### config.mk
export PLATFORM = ihp-sg13g2
export DESIGN_NAME = multicycle_ctrl
export DESIGN_NICKNAME = d
export VERILOG_FILES = /design/src/rtl/ctrl_pkg.sv /design/src/rtl/alu_dec.sv /design/src/rtl/multicycle_ctrl.sv
export SDC_FILE = /design/constraint.sdc
export NUM_CORES = 1
export LEC_CHECK = 0
export ABC_AREA = 1
export BUFFER_PORTS_ARGS = -buffer_cell sg13g2_buf_2
export CORE_AREA = 24 24 87 90
export CTS_CLUSTER_DIAMETER = 100
export DETAILED_ROUTE_END_ITERATION = 8
export DIE_AREA = 0 0 111 114
export PLACE_DENSITY = 0.47
export SETUP_SLACK_MARGIN = 0.02
export SYNTH_ARGS = -nofsm -noshare
export SYNTH_HDL_FRONTEND = slang
export SYNTH_SLANG_ARGS = --single-unit
### constraint.sdc
create_clock -name clk -period 1.9 [get_ports clk]
set_clock_uncertainty 0.15 [all_clocks]
set_input_delay 0.095 -clock clk [delete_from_list [all_inputs] [get_ports clk]]
set_output_delay 0.095 -clock clk [all_outputs]
set_load 0.01 [all_outputs]
### src/rtl/ctrl_pkg.sv
// ctrl_pkg: shared states, opcodes and select encodings for the multicycle control unit.
package ctrl_pkg;
    typedef enum logic [3:0] {
        S_FETCH, S_DECODE, S_MEMADR, S_MEMREAD, S_MEMWB, S_MEMWRITE,
        S_EXECUTER, S_EXECUTEI, S_ALUWB, S_BEQ, S_JAL
    } state_t;

    localparam logic [6:0] OP_LW  = 7'b0000011;
    localparam logic [6:0] OP_SW  = 7'b0100011;
    localparam logic [6:0] OP_R   = 7'b0110011;
    localparam logic [6:0] OP_I   = 7'b0010011;
    localparam logic [6:0] OP_BEQ = 7'b1100011;
    localparam logic [6:0] OP_JAL = 7'b1101111;

    localparam logic [2:0] ALU_ADD = 3'b000;
    localparam logic [2:0] ALU_SUB = 3'b001;
    localparam logic [2:0] ALU_AND = 3'b010;
    localparam logic [2:0] ALU_OR  = 3'b011;
    localparam logic [2:0] ALU_SLT = 3'b101;

    localparam logic [1:0] ALUOP_ADD   = 2'b00;
    localparam logic [1:0] ALUOP_SUB   = 2'b01;
    localparam logic [1:0] ALUOP_FUNCT = 2'b10;

    localparam logic [1:0] SRC_A_PC    = 2'b00;
    localparam logic [1:0] SRC_A_OLDPC = 2'b01;
    localparam logic [1:0] SRC_A_REG   = 2'b10;
    localparam logic [1:0] SRC_B_REG   = 2'b00;
    localparam logic [1:0] SRC_B_IMM   = 2'b01;
    localparam logic [1:0] SRC_B_FOUR  = 2'b10;
    localparam logic [1:0] RES_ALUOUT  = 2'b00;
    localparam logic [1:0] RES_MEM     = 2'b01;
    localparam logic [1:0] RES_ALU     = 2'b10;
endpackage

### src/rtl/alu_dec.sv
// alu_dec: maps alu_op and instruction funct fields to the ALU operation.
module alu_dec
    import ctrl_pkg::*;
(
    input  logic [1:0] alu_op,
    input  logic [2:0] funct3,
    input  logic       funct7b5,
    input  logic       op5,
    output logic [2:0] alu_control
);
    always_comb begin
        alu_control = ALU_ADD;
        if (alu_op == ALUOP_SUB) begin
            alu_control = ALU_SUB;
        end else if (alu_op == ALUOP_FUNCT) begin
            // Immediate forms have op[5]=0, so addi never becomes sub.
            case (funct3)
                3'b000:  alu_control = (funct7b5 & op5) ? ALU_SUB : ALU_ADD;
                3'b010:  alu_control = ALU_SLT;
                3'b110:  alu_control = ALU_OR;
                3'b111:  alu_control = ALU_AND;
                default: alu_control = ALU_ADD;
            endcase
        end
    end
endmodule

### src/rtl/multicycle_ctrl.sv
// multicycle_ctrl: Moore FSM sequencing fetch/decode/execute/memory/writeback
// for the multicycle RISC-V core.
module multicycle_ctrl
    import ctrl_pkg::*;
(
    input  logic       clk,
    input  logic       reset,
    input  logic [6:0] op,
    input  logic [2:0] funct3,
    input  logic       funct7b5,
    input  logic       zero,
    output logic       ir_write,
    output logic       pc_write,
    output logic       adr_src,
    output logic       mem_write,
    output logic       reg_write,
    output logic [1:0] alu_src_a,
    output logic [1:0] alu_src_b,
    output logic [1:0] result_src,
    output logic [2:0] alu_control,
    output logic       illegal_op
);
    state_t     state_q, state_d;
    logic       pc_update, branch;
    logic [1:0] alu_op;

    always_ff @(posedge clk or posedge reset) begin
        if (reset) state_q <= S_FETCH;
        else       state_q <= state_d;
    end

    always_comb begin
        case (state_q)
            S_FETCH:  state_d = S_DECODE;
            S_DECODE: state_d = (op == OP_LW || op == OP_SW) ? S_MEMADR :
                                (op == OP_R)   ? S_EXECUTER :
                                (op == OP_I)   ? S_EXECUTEI :
                                (op == OP_BEQ) ? S_BEQ :
                                (op == OP_JAL) ? S_JAL : S_FETCH;
            S_MEMADR: state_d = (op == OP_LW) ? S_MEMREAD : S_MEMWRITE;
            S_MEMREAD: state_d = S_MEMWB;
            S_EXECUTER, S_EXECUTEI, S_JAL: state_d = S_ALUWB;
            default:  state_d = S_FETCH;
        endcase
    end

    always_comb begin
        ir_write   = 1'b0;
        pc_update  = 1'b0;
        branch     = 1'b0;
        adr_src    = 1'b0;
        mem_write  = 1'b0;
        reg_write  = 1'b0;
        alu_src_a  = SRC_A_PC;
        alu_src_b  = SRC_B_REG;
        result_src = RES_ALUOUT;
        alu_op     = ALUOP_ADD;
        illegal_op = 1'b0;
        case (state_q)
            S_FETCH: begin
                ir_write   = 1'b1;
                pc_update  = 1'b1;
                alu_src_b  = SRC_B_FOUR;
                result_src = RES_ALU;
            end
            S_DECODE: begin
                alu_src_a  = SRC_A_OLDPC;
                alu_src_b  = SRC_B_IMM;
                illegal_op = !(op inside {OP_LW, OP_SW, OP_R, OP_I, OP_BEQ, OP_JAL});
            end
            S_MEMADR: begin
                alu_src_a = SRC_A_REG;
                alu_src_b = SRC_B_IMM;
            end
            S_MEMREAD: adr_src = 1'b1;
            S_MEMWB: begin
                result_src = RES_MEM;
                reg_write  = 1'b1;
            end
            S_MEMWRITE: begin
                adr_src   = 1'b1;
                mem_write = 1'b1;
            end
            S_EXECUTER: begin
                alu_src_a = SRC_A_REG;
                alu_op    = ALUOP_FUNCT;
            end
            S_EXECUTEI: begin
                alu_src_a = SRC_A_REG;
                alu_src_b = SRC_B_IMM;
                alu_op    = ALUOP_FUNCT;
            end
            S_ALUWB: reg_write = 1'b1;
            S_BEQ: begin
                alu_src_a = SRC_A_REG;
                alu_op    = ALUOP_SUB;
                branch    = 1'b1;
            end
            S_JAL: begin
                alu_src_a = SRC_A_OLDPC;
                alu_src_b = SRC_B_FOUR;
                pc_update = 1'b1;
            end
            default: ;
        endcase
    end

    assign pc_write = pc_update | (branch & zero);

    alu_dec u_alu_dec (
        .alu_op      (alu_op),
        .funct3      (funct3),
        .funct7b5    (funct7b5),
        .op5         (op[5]),
        .alu_control (alu_control)
    );
endmodule

; Word-level counts from Yosys, hierarchy flattened
; Index checks and enable logic that the tools add are counted.
[word_totals]
regBits = 4
input_bits = 14
output_inout_bits = 15
wordCells = 60
[op_classes]
eq_ne = 21
muxes = 22
bitwise_logic = 3
reduce_logical = 13
[op_table]
columns = op, n
row1 = $mux 4, 5
row2 = $pmux 4 s5, 1
row3 = $eq 4x3->1 const B, 4
row4 = $pmux 2 s2, 4
row5 = $eq 7x6->1 const B, 2
row6 = $eq 7x7->1 const B, 2
row7 = $eq 4x4->1 const B, 3
row8 = $pmux 3 s4, 1
row9 = $reduce_or 2->1, 5
row10 = $mux 3, 3
row11 = $eq 4x2->1 const B, 2
row12 = $mux 1, 8
row13 = $eq 7x2->1 const B, 1
row14 = $eq 7x5->1 const B, 1
row15 = $eq 3x3->1 const B, 2
row16 = $reduce_bool 6->1, 1
row17 = $reduce_or 3->1, 2
row18 = $eq 4x1->1 const B, 1
row19 = $logic_not 4->1, 1
row20 = $reduce_or 4->1, 1
row21 = $eq 3x2->1 const B, 1
row22 = $logic_not 3->1, 1
row23 = $and 1x1->1, 2
row24 = $eq 2x1->1 const B, 1
row25 = 4 further kinds, 4

; Logic depth before layout (Yosys ltp)
; Gate-level depths: netlist of the first run.
[depth]
ltp_word = 7
depth_mapped = 7
mapped_depth_nobuf = 7

; Modules after synthesis
; From an unflattened synthesis of the first run, not the netlist that was laid out.
[unflattened]
cells_unflattened = 84
hier_area_um2 = 854.6
[by_module_without_submodules]
columns = module, n_inst, cells_per_inst, area_each_um2, seq_area_each_um2
row1 = multicycle_ctrl, 1, 72, 753.0, 196.0
row2 = alu_dec, 1, 12, 101.6, 0.0

; Least setup slack after synthesis of the first run
; Ideal clock, no wire load.
[synth_timing]
path_type = reg-to-output
start = register state_q[0]
end = output port illegal_op
t_arrival_ns = 0.634
t_required_ns = 1.655
slack_ns = 1.021
stages_incl_launch_ff = 7
path_buffers = 0
path_cell_list = dfrbpq_1 > inv_2 > nor2_2 > inv_2 > nor2_2 > inv_2 > nor3_2
[synth_between]
elab_chain_cells = 2
[synth_rtl]
columns = item, line_no
row1 = start: declaration, multicycle_ctrl.sv:23  ; state_t state_q, state_d;
row2 = start signal: assignment, multicycle_ctrl.sv:29  ; else state_q <= state_d;
row3 = $eq 4x1->1, multicycle_ctrl.sv:59  ; case (state_q)
row4 = $mux 1, multicycle_ctrl.sv:59
row5 = end: declaration, multicycle_ctrl.sv:21  ; output logic illegal_op
; Every way passes these cells.

; Worst setup path in the final report of the first run
; Ends and elaborated chain as after synthesis.

==> results of run 1 <==
power by group through the flow:
stage	registers, uW	logic [uW]	clock network [uW]
2_1_floorplan	144	110	0
3_3_place_gp	146	197	0
3_5_place_dp	148	197	0
4_1_cts	147	198	52.9
5_1_grt	148	220	56.8
6_report	147	190	51.2
path summary, 6_finish.rpt:
kind | startpoint | end | slack [ns] | cells past startpoint
worst max-delay path | state_q[0] | illegal_op | 0.72 | 7
worst min-delay path | op[5] | state_q[0] | 0.04 | 4
worst max register to register | state_q[0] | state_q[0] | 0.94 | 6
worst min register to register | state_q[2] | state_q[0] | 0.30 | 5
max in group asynchronous | reset | state_q[3] | 1.50 | 2
min in group asynchronous | reset | state_q[1] | 0.08 | 2
routing by layer:
layer	vias up	global-route usage [%]
Metal5	-	0
Metal2	237	5.71
Metal1	325	-
Metal3	3	4.92
Metal4	0	0
per-stage QoR:
step | std cells | instance area [um^2]
6_report | 117 | 1140
5_1_grt | 117 | 1140
4_1_cts | 117 | 1140
3_5_place_dp | 114 | 1110
3_3_place_gp | 114 | 1110
2_1_floorplan | 87 | 862
worst max-delay path, stage by stage (launching register included):
cell	delay (ns)
dfrbpq_1	0.27
inv_2	0.05
nor2_2	0.08
inv_2	0.06
nor2_2	0.09
inv_2	0.06
nor3_2	0.09
buf_2	0.10
cells in the final DEF (no fill, tap or decap), drive strengths merged:
master  count
a21oi       2
and3        1
buf        31
dfrbpq      4
inv        20
nand2      20
nand2b      2
nand3       9
nor2       19
nor2b       1
nor3        4
nor4        1
o21ai       3
area by class of cell:
cell class              count  area (um^2)
inverters                  20          118
clock buffers               3         27.2
repair buffers             28          254
multi-input cells          62          541
flip-flops and latches      4          196
fillers                   284         2670
kinds of logic (layout without fill, tap and decap cells):
logic type             after synthesis  after routing
AND/OR/NAND/NOR                     57             57
buffers and inverters               21             51
AO/OA/AOI/OAI                        5              5
flip-flops                           4              4
==> results by group, run 1 <==
Power
  • Clock power frac: 13.2%
  • P_sw: 144 uW
  • Int Pwr: 243 uW
  • Lkg Pwr: 0.167 uW
  • PwrDens: 342 nW/um^2
  • Worst vdd ir: 3.08 mV
  • Design Power: 388 uW
  • Comb pwr share: 49.0%
  • Switching Fraction: 37.2%
  • Flop pwr share: 37.8%

Floorplanning
  • I/O Pins: 29
  • Core Area: 3800 um^2
  • Tap cells: 0
  • Row cnt: 16
  • Die width: 111 um
  • Die Ht: 114 um
  • Initial Utilization: 22.7%
  • Die ar.: 12700 um^2

Clock tree
  • Post-CTS setup buffers: 0
  • Max Root-Sink Buffers: 2
  • CTS clock-pin slew for the worst setup and hold paths: 0.03 ns
  • Num CTS Buffers: 3
  • CTS tree: built
  • CTS sink count: 4
  • CTS resizes: 0
  • Root Buffer: buf_2
  • Post-CTS Hold Fix Bufs: 0
  • Htree depth: 1
  • Clock Latency Late Sink: 0.13 ns

Route
  • TritonRoute pass-1 iters: 3
  • Antenna-violating nets left: 0
  • Vias per Instance: 4.83
  • Starting DRT DRC Count: 26
  • WL per Instance: 19.8 um
  • Detail Route Metal4 WL: 14 um
  • Routed wl Metal3: 1150 um
  • Final routed DRC violation total: 0
  • Routed length on Metal2: 1150 um
  • DR vias: 565
  • WL final: 2320 um
  • Highest Signal Layer: Metal4

Logic synthesis
  • Yosys warns: 1
  • Count leader, synth: nand2_1
  • Simple-gate share of the synthesized area: 57.5%
  • Post-synthesis sequential area ratio: 22.7%
  • Synth top cells by count: nand2_1 (19), inv_1 (15), nor2_1 (14), nand3_1 (9)
  • Synth Instances: 87
  • Syn Area/Cell: 9.91 um^2
  • Compound-Gate Fraction of Synth Area: 5.26%
  • Mux cell area share after synthesis: 0%
  • Share of the synthesized area in the top cell type: 22.7%
  • Post-synthesis xor/xnor area fraction: 0%
  • Dominant synthesized flop cell: dfrbpq_1
  • Flops & latches, synth: 4
  • Synth area leaders: dfrbpq_1 (23%), nand2_1 (16%), nor2_1 (12%)
  • Syn Nets: 101
  • Largest family of logic cells by synthesized area: simple AND/OR/NAND/NOR gates
  • Yosys top cell by area: dfrbpq_1
  • Cell Area, Synth: 862 um^2
  • Synth cell types: 17

Setup path
  • Critical path arrival: 0.93 ns
  • Data required, critical path: 1.65 ns
  • Worst-path maximum fanout: 7
  • CP Launch Type: register
  • Critical path class: register to output pin
  • Critical Path End Type: output pin

Timing
  • Final Worst Setup Slack: 0.722 ns
  • Fmax: 849 MHz
  • Slew @ Worst Pin: 0.159 ns
  • Slew Viols, Final: 0
  • Hold Violations, Final: 0
  • Final period util: 62.0%
  • Setup violations, final: 0
  • Max-fanout violation count: 0
  • Relative slew slack: 93.7%
  • Setup TNS: 0 ns
  • RSZ-0062 raised after global routing: no
  • Minimum clock period: 1.18 ns
  • WHS: 0.0376 ns

Finish
  • Share of cells above drive strength 1: 38.5%
  • Ant. Diodes: 0
  • Area growth from synthesis to layout: 31.8%
  • Post-layout util: 29.9%
  • Reg with most FFs: state_q
  • Final nets: 133
  • Max reg flops: 4
  • Largest registers: state_q (4)

Run status
  • Status: finished clean

Placed design
  • Dpl hpwl: 2070 um
  • Port bufs: 28
  • Worst slack, placed: 0.871 ns
  • Routability-driven placement congestion ratio: 0.518

Global route
  • GRT Util Overall: 2.64%
  • Gr ovfl total: 0
  • Initial antenna violation count: 0
  • First-pass GRT wire length: 3650 um
  • Number of global-route vias before repair: 634
  • Largest net degree at the start of global routing: 8

Flow run
  • Max Cap Violations: 0

Min path
  • Hold Path Class: input port to register
(Power assumes the default switching activity.)
==> run 2: changes to the inputs <==
PLACE_DENSITY = 0.49   (was 0.47)
clock period = 1 ns   (was 1.9 ns; I/O delays follow)
==> run 2 against run 1 <==
Compared with the run above:
- clock power rose by 99%
- first-iteration DRC count fell by 12%
- sequential power rose by 84%
- routed wire length rose by 15%
- sequential share of layout area fell by 2.0 points
- hold slack got worse by 0.034 ns
- power rose by 120%
- register-to-register slack got worse by 0.93 ns
- cell area rose by 18%
- combinational power rose to 2.6 times the previous value
- worst setup slack got worse by 0.71 ns
- largest cell class unchanged
- largest power group unchanged
- highest routed layer unchanged
==> results by group, run 2 (synthesis results as in run 1) <==
Run status
  • Status: finished clean

Placed design
  • Routability-driven placement congestion ratio: 0.485 (-6.4%)
  • Port bufs: 28 (unchanged)
  • Worst slack, placed: 0.0466 ns (-0.824 ns)
  • Dpl hpwl: 2140 um (+3.6%)

Finish
  • Share of cells above drive strength 1: 50.4% (+12 points)
  • Commonest cells after routing, fill and taps aside: buf_2 (37), nand2_1 (14), inv_1 (13)
  • Ant. Diodes: 0 (unchanged)
  • Largest registers: state_q (4)
  • Area growth from synthesis to layout: 54.9%
  • Max reg flops: 4 (unchanged)
  • Final nets: 151 (+14%)
  • Commonest non-fill, non-tap cell in the layout: buf_2
  • # fillers: 276 (-2.8%)
  • Reg with most FFs: state_q

Route
  • Antenna-violating nets left: 0 (unchanged)
  • Detail Route Metal4 WL: 9 um (-36%)
  • TritonRoute pass-1 iters: 3 (unchanged)
  • WL final: 2670 um (+15%)
  • Final routed DRC violation total: 0 (unchanged)
  • Vias per Instance: 4.73 (-2.1%)
  • Routed wl Metal3: 1100 um (-4.2%)
  • Starting DRT DRC Count: 23 (-12%)
  • Routed length on Metal2: 1550 um (+35%)
  • WL per Instance: 19.7 um (-0.24%)
  • DR vias: 638 (+13%)

Clock tree
  • CTS tree: built
  • CTS sink count: 4 (unchanged)
  • Post-CTS Hold Fix Bufs: 0 (unchanged)
  • Num CTS Buffers: 3 (unchanged)
  • Htree depth: 1 (unchanged)
  • Root Buffer: buf_2
  • Clock Latency Late Sink: 0.14 ns (about the same)
  • CTS clock-pin slew for the worst setup and hold paths: 0.03 ns (about the same)
  • Max Root-Sink Buffers: 2 (unchanged)

Global route
  • Gr ovfl total: 0 (unchanged)
  • First-pass GRT wire length: 3930 um (+7.7%)
  • GRT Util Overall: 2.90% (+0.26 points)
  • Largest net degree at the start of global routing: 6 (-2)
  • Number of global-route vias before repair: 667 (+5.2%)
  • Initial antenna violation count: 0 (unchanged)

Setup path
  • Worst-path maximum fanout: 4 (-3)
  • Delay-heaviest family, CP: simple AND/OR/NAND/NOR gates
  • Reg2reg setup slack: 0.008 ns (-0.93 ns)
  • Crit-path max cell delay: 0.20 ns (-0.07 ns)
  • CP Launch Type: register
  • Crit. path cell count: 6 (-1)
  • Reg2Reg Launch Point: state_q[0]
  • Critical R2R Capture: state_q[0]
  • Slowest-stage cell, CP: dfrbpq_2
  • Buf+Inv Stages, Crit Path: 3 (-1)
  • Data required, critical path: 0.80 ns (-0.85 ns)
  • Critical path arrival: 0.79 ns (-0.14 ns)
  • Crit path from: state_q[3]
  • Reg2reg path depth: 8 (+2)
  • Critical Path End Type: output pin
  • CP cell instances: nor2_2, inv_2, nor3_2, inv_1, nand3_1, buf_2
  • Crit path to: alu_src_b[0]
  • Critical path class: register to output pin

Power
  • Worst vdd ir: 2.90 mV (-5.9%)
  • PwrDens: 651 nW/um^2 (+90%)
  • Lkg Pwr: 0.157 uW (-6.3%)

Flow run
  • Max Cap Violations: 0 (unchanged)

Floorplanning
  • Die ar.: 12700 um^2 (unchanged)
  • I/O Pins: 29 (unchanged)
  • Row cnt: 16 (unchanged)
  • Die width: 111 um (unchanged)
  • Die Ht: 114 um (unchanged)
  • Core Area: 3800 um^2 (unchanged)
  • Initial Utilization: 22.7% (unchanged)
  • Tap cells: 0 (unchanged)

Timing
  • Slew @ Worst Pin: 0.130 ns (-0.0283 ns)
  • WHS: 0.00374 ns (-0.0339 ns)
  • Minimum clock period: 0.992 ns
  • Max-fanout violation count: 0 (unchanged)
  • Slew Viols, Final: 0 (unchanged)
  • Fmax: 1010 MHz
  • Final Worst Setup Slack: 0.00776 ns (-0.715 ns)
  • RSZ-0062 raised after global routing: yes
  • Setup violations, final: 0 (unchanged)
  • Relative slew slack: 94.8% (+1.1 points)
  • Hold Violations, Final: 0 (unchanged)
  • Final period util: 99.2%

Min path
  • Hold path depth: 4 (unchanged)
  • Hold Path Class: input port to register
## run 2: area by class of cell
class	count	area (um^2)	area share, %
Timing Repair Buffer	46	396	29.6
Clock buffer	3	27.2	2.04
Inverter	20	122	9.10
Sequential cell	4	203	15.2
Multi-Input combinational cell	62	588	44.0
## run 2: worst reg2reg max path, stage by stage, from the launching register on
cell      delay (ns)
dfrbpq_2        0.20
inv_2           0.03
nor2_2          0.08
inv_2           0.05
nor2_2          0.08
buf_1           0.09
buf_2           0.09
a21oi_1         0.07
nand2_1         0.04
## run 2: what timing repair did
item,in CTS,in global routing
endpoints found under the setup margin,9,19
pin swaps,8,7
setup buffers,14,3
resized for setup,13,9
## run 2: how the worst min path moves through the flow
stage | from | to | slack (ns)
finish | op[5] | state_q[0] | 0.004
global route | op[5] | state_q[0] | 0.008
CTS | op[5] | state_q[0] | 0.001
detailed placement | funct3[2] | alu_control[2] | 0.14
global placement | op[5] | state_q[0] | 0.14
floorplan | funct3[2] | alu_control[2] | -0.009
## run 2: report_power, final
part	total, uW	internal [uW]	switching, uW
clock	102	58.5	43.0
combinational	496	229	267
sequential	271	254	16.4
## run 2: metrics by stage
| step | instances | TNS (ns) | total power (uW) | util (%) | area [um^2] |
|---|---|---|---|---|---|
| finish | 135 | 0 | 869 | 35.1 | 1340 |
| global route | 135 | -0.751 | 942 | 35.1 | 1340 |
| CTS | 132 | -0.0100 | 854 | 33.9 | 1290 |
| detailed placement | 115 | 0 | 665 | 29.3 | 1120 |
| global placement | 115 | 0 | 666 | 29.3 | 1120 |
| floorplan | 87 | 0 | 484 | - | 862 |
## run 2: per-layer routing
metal	track usage, %	up-vias	share of wire, %
Metal5	0	-	0
Metal4	0	0	0.34
Metal3	4.75	2	41
Metal2	7.17	273	58
Metal1	-	363	-
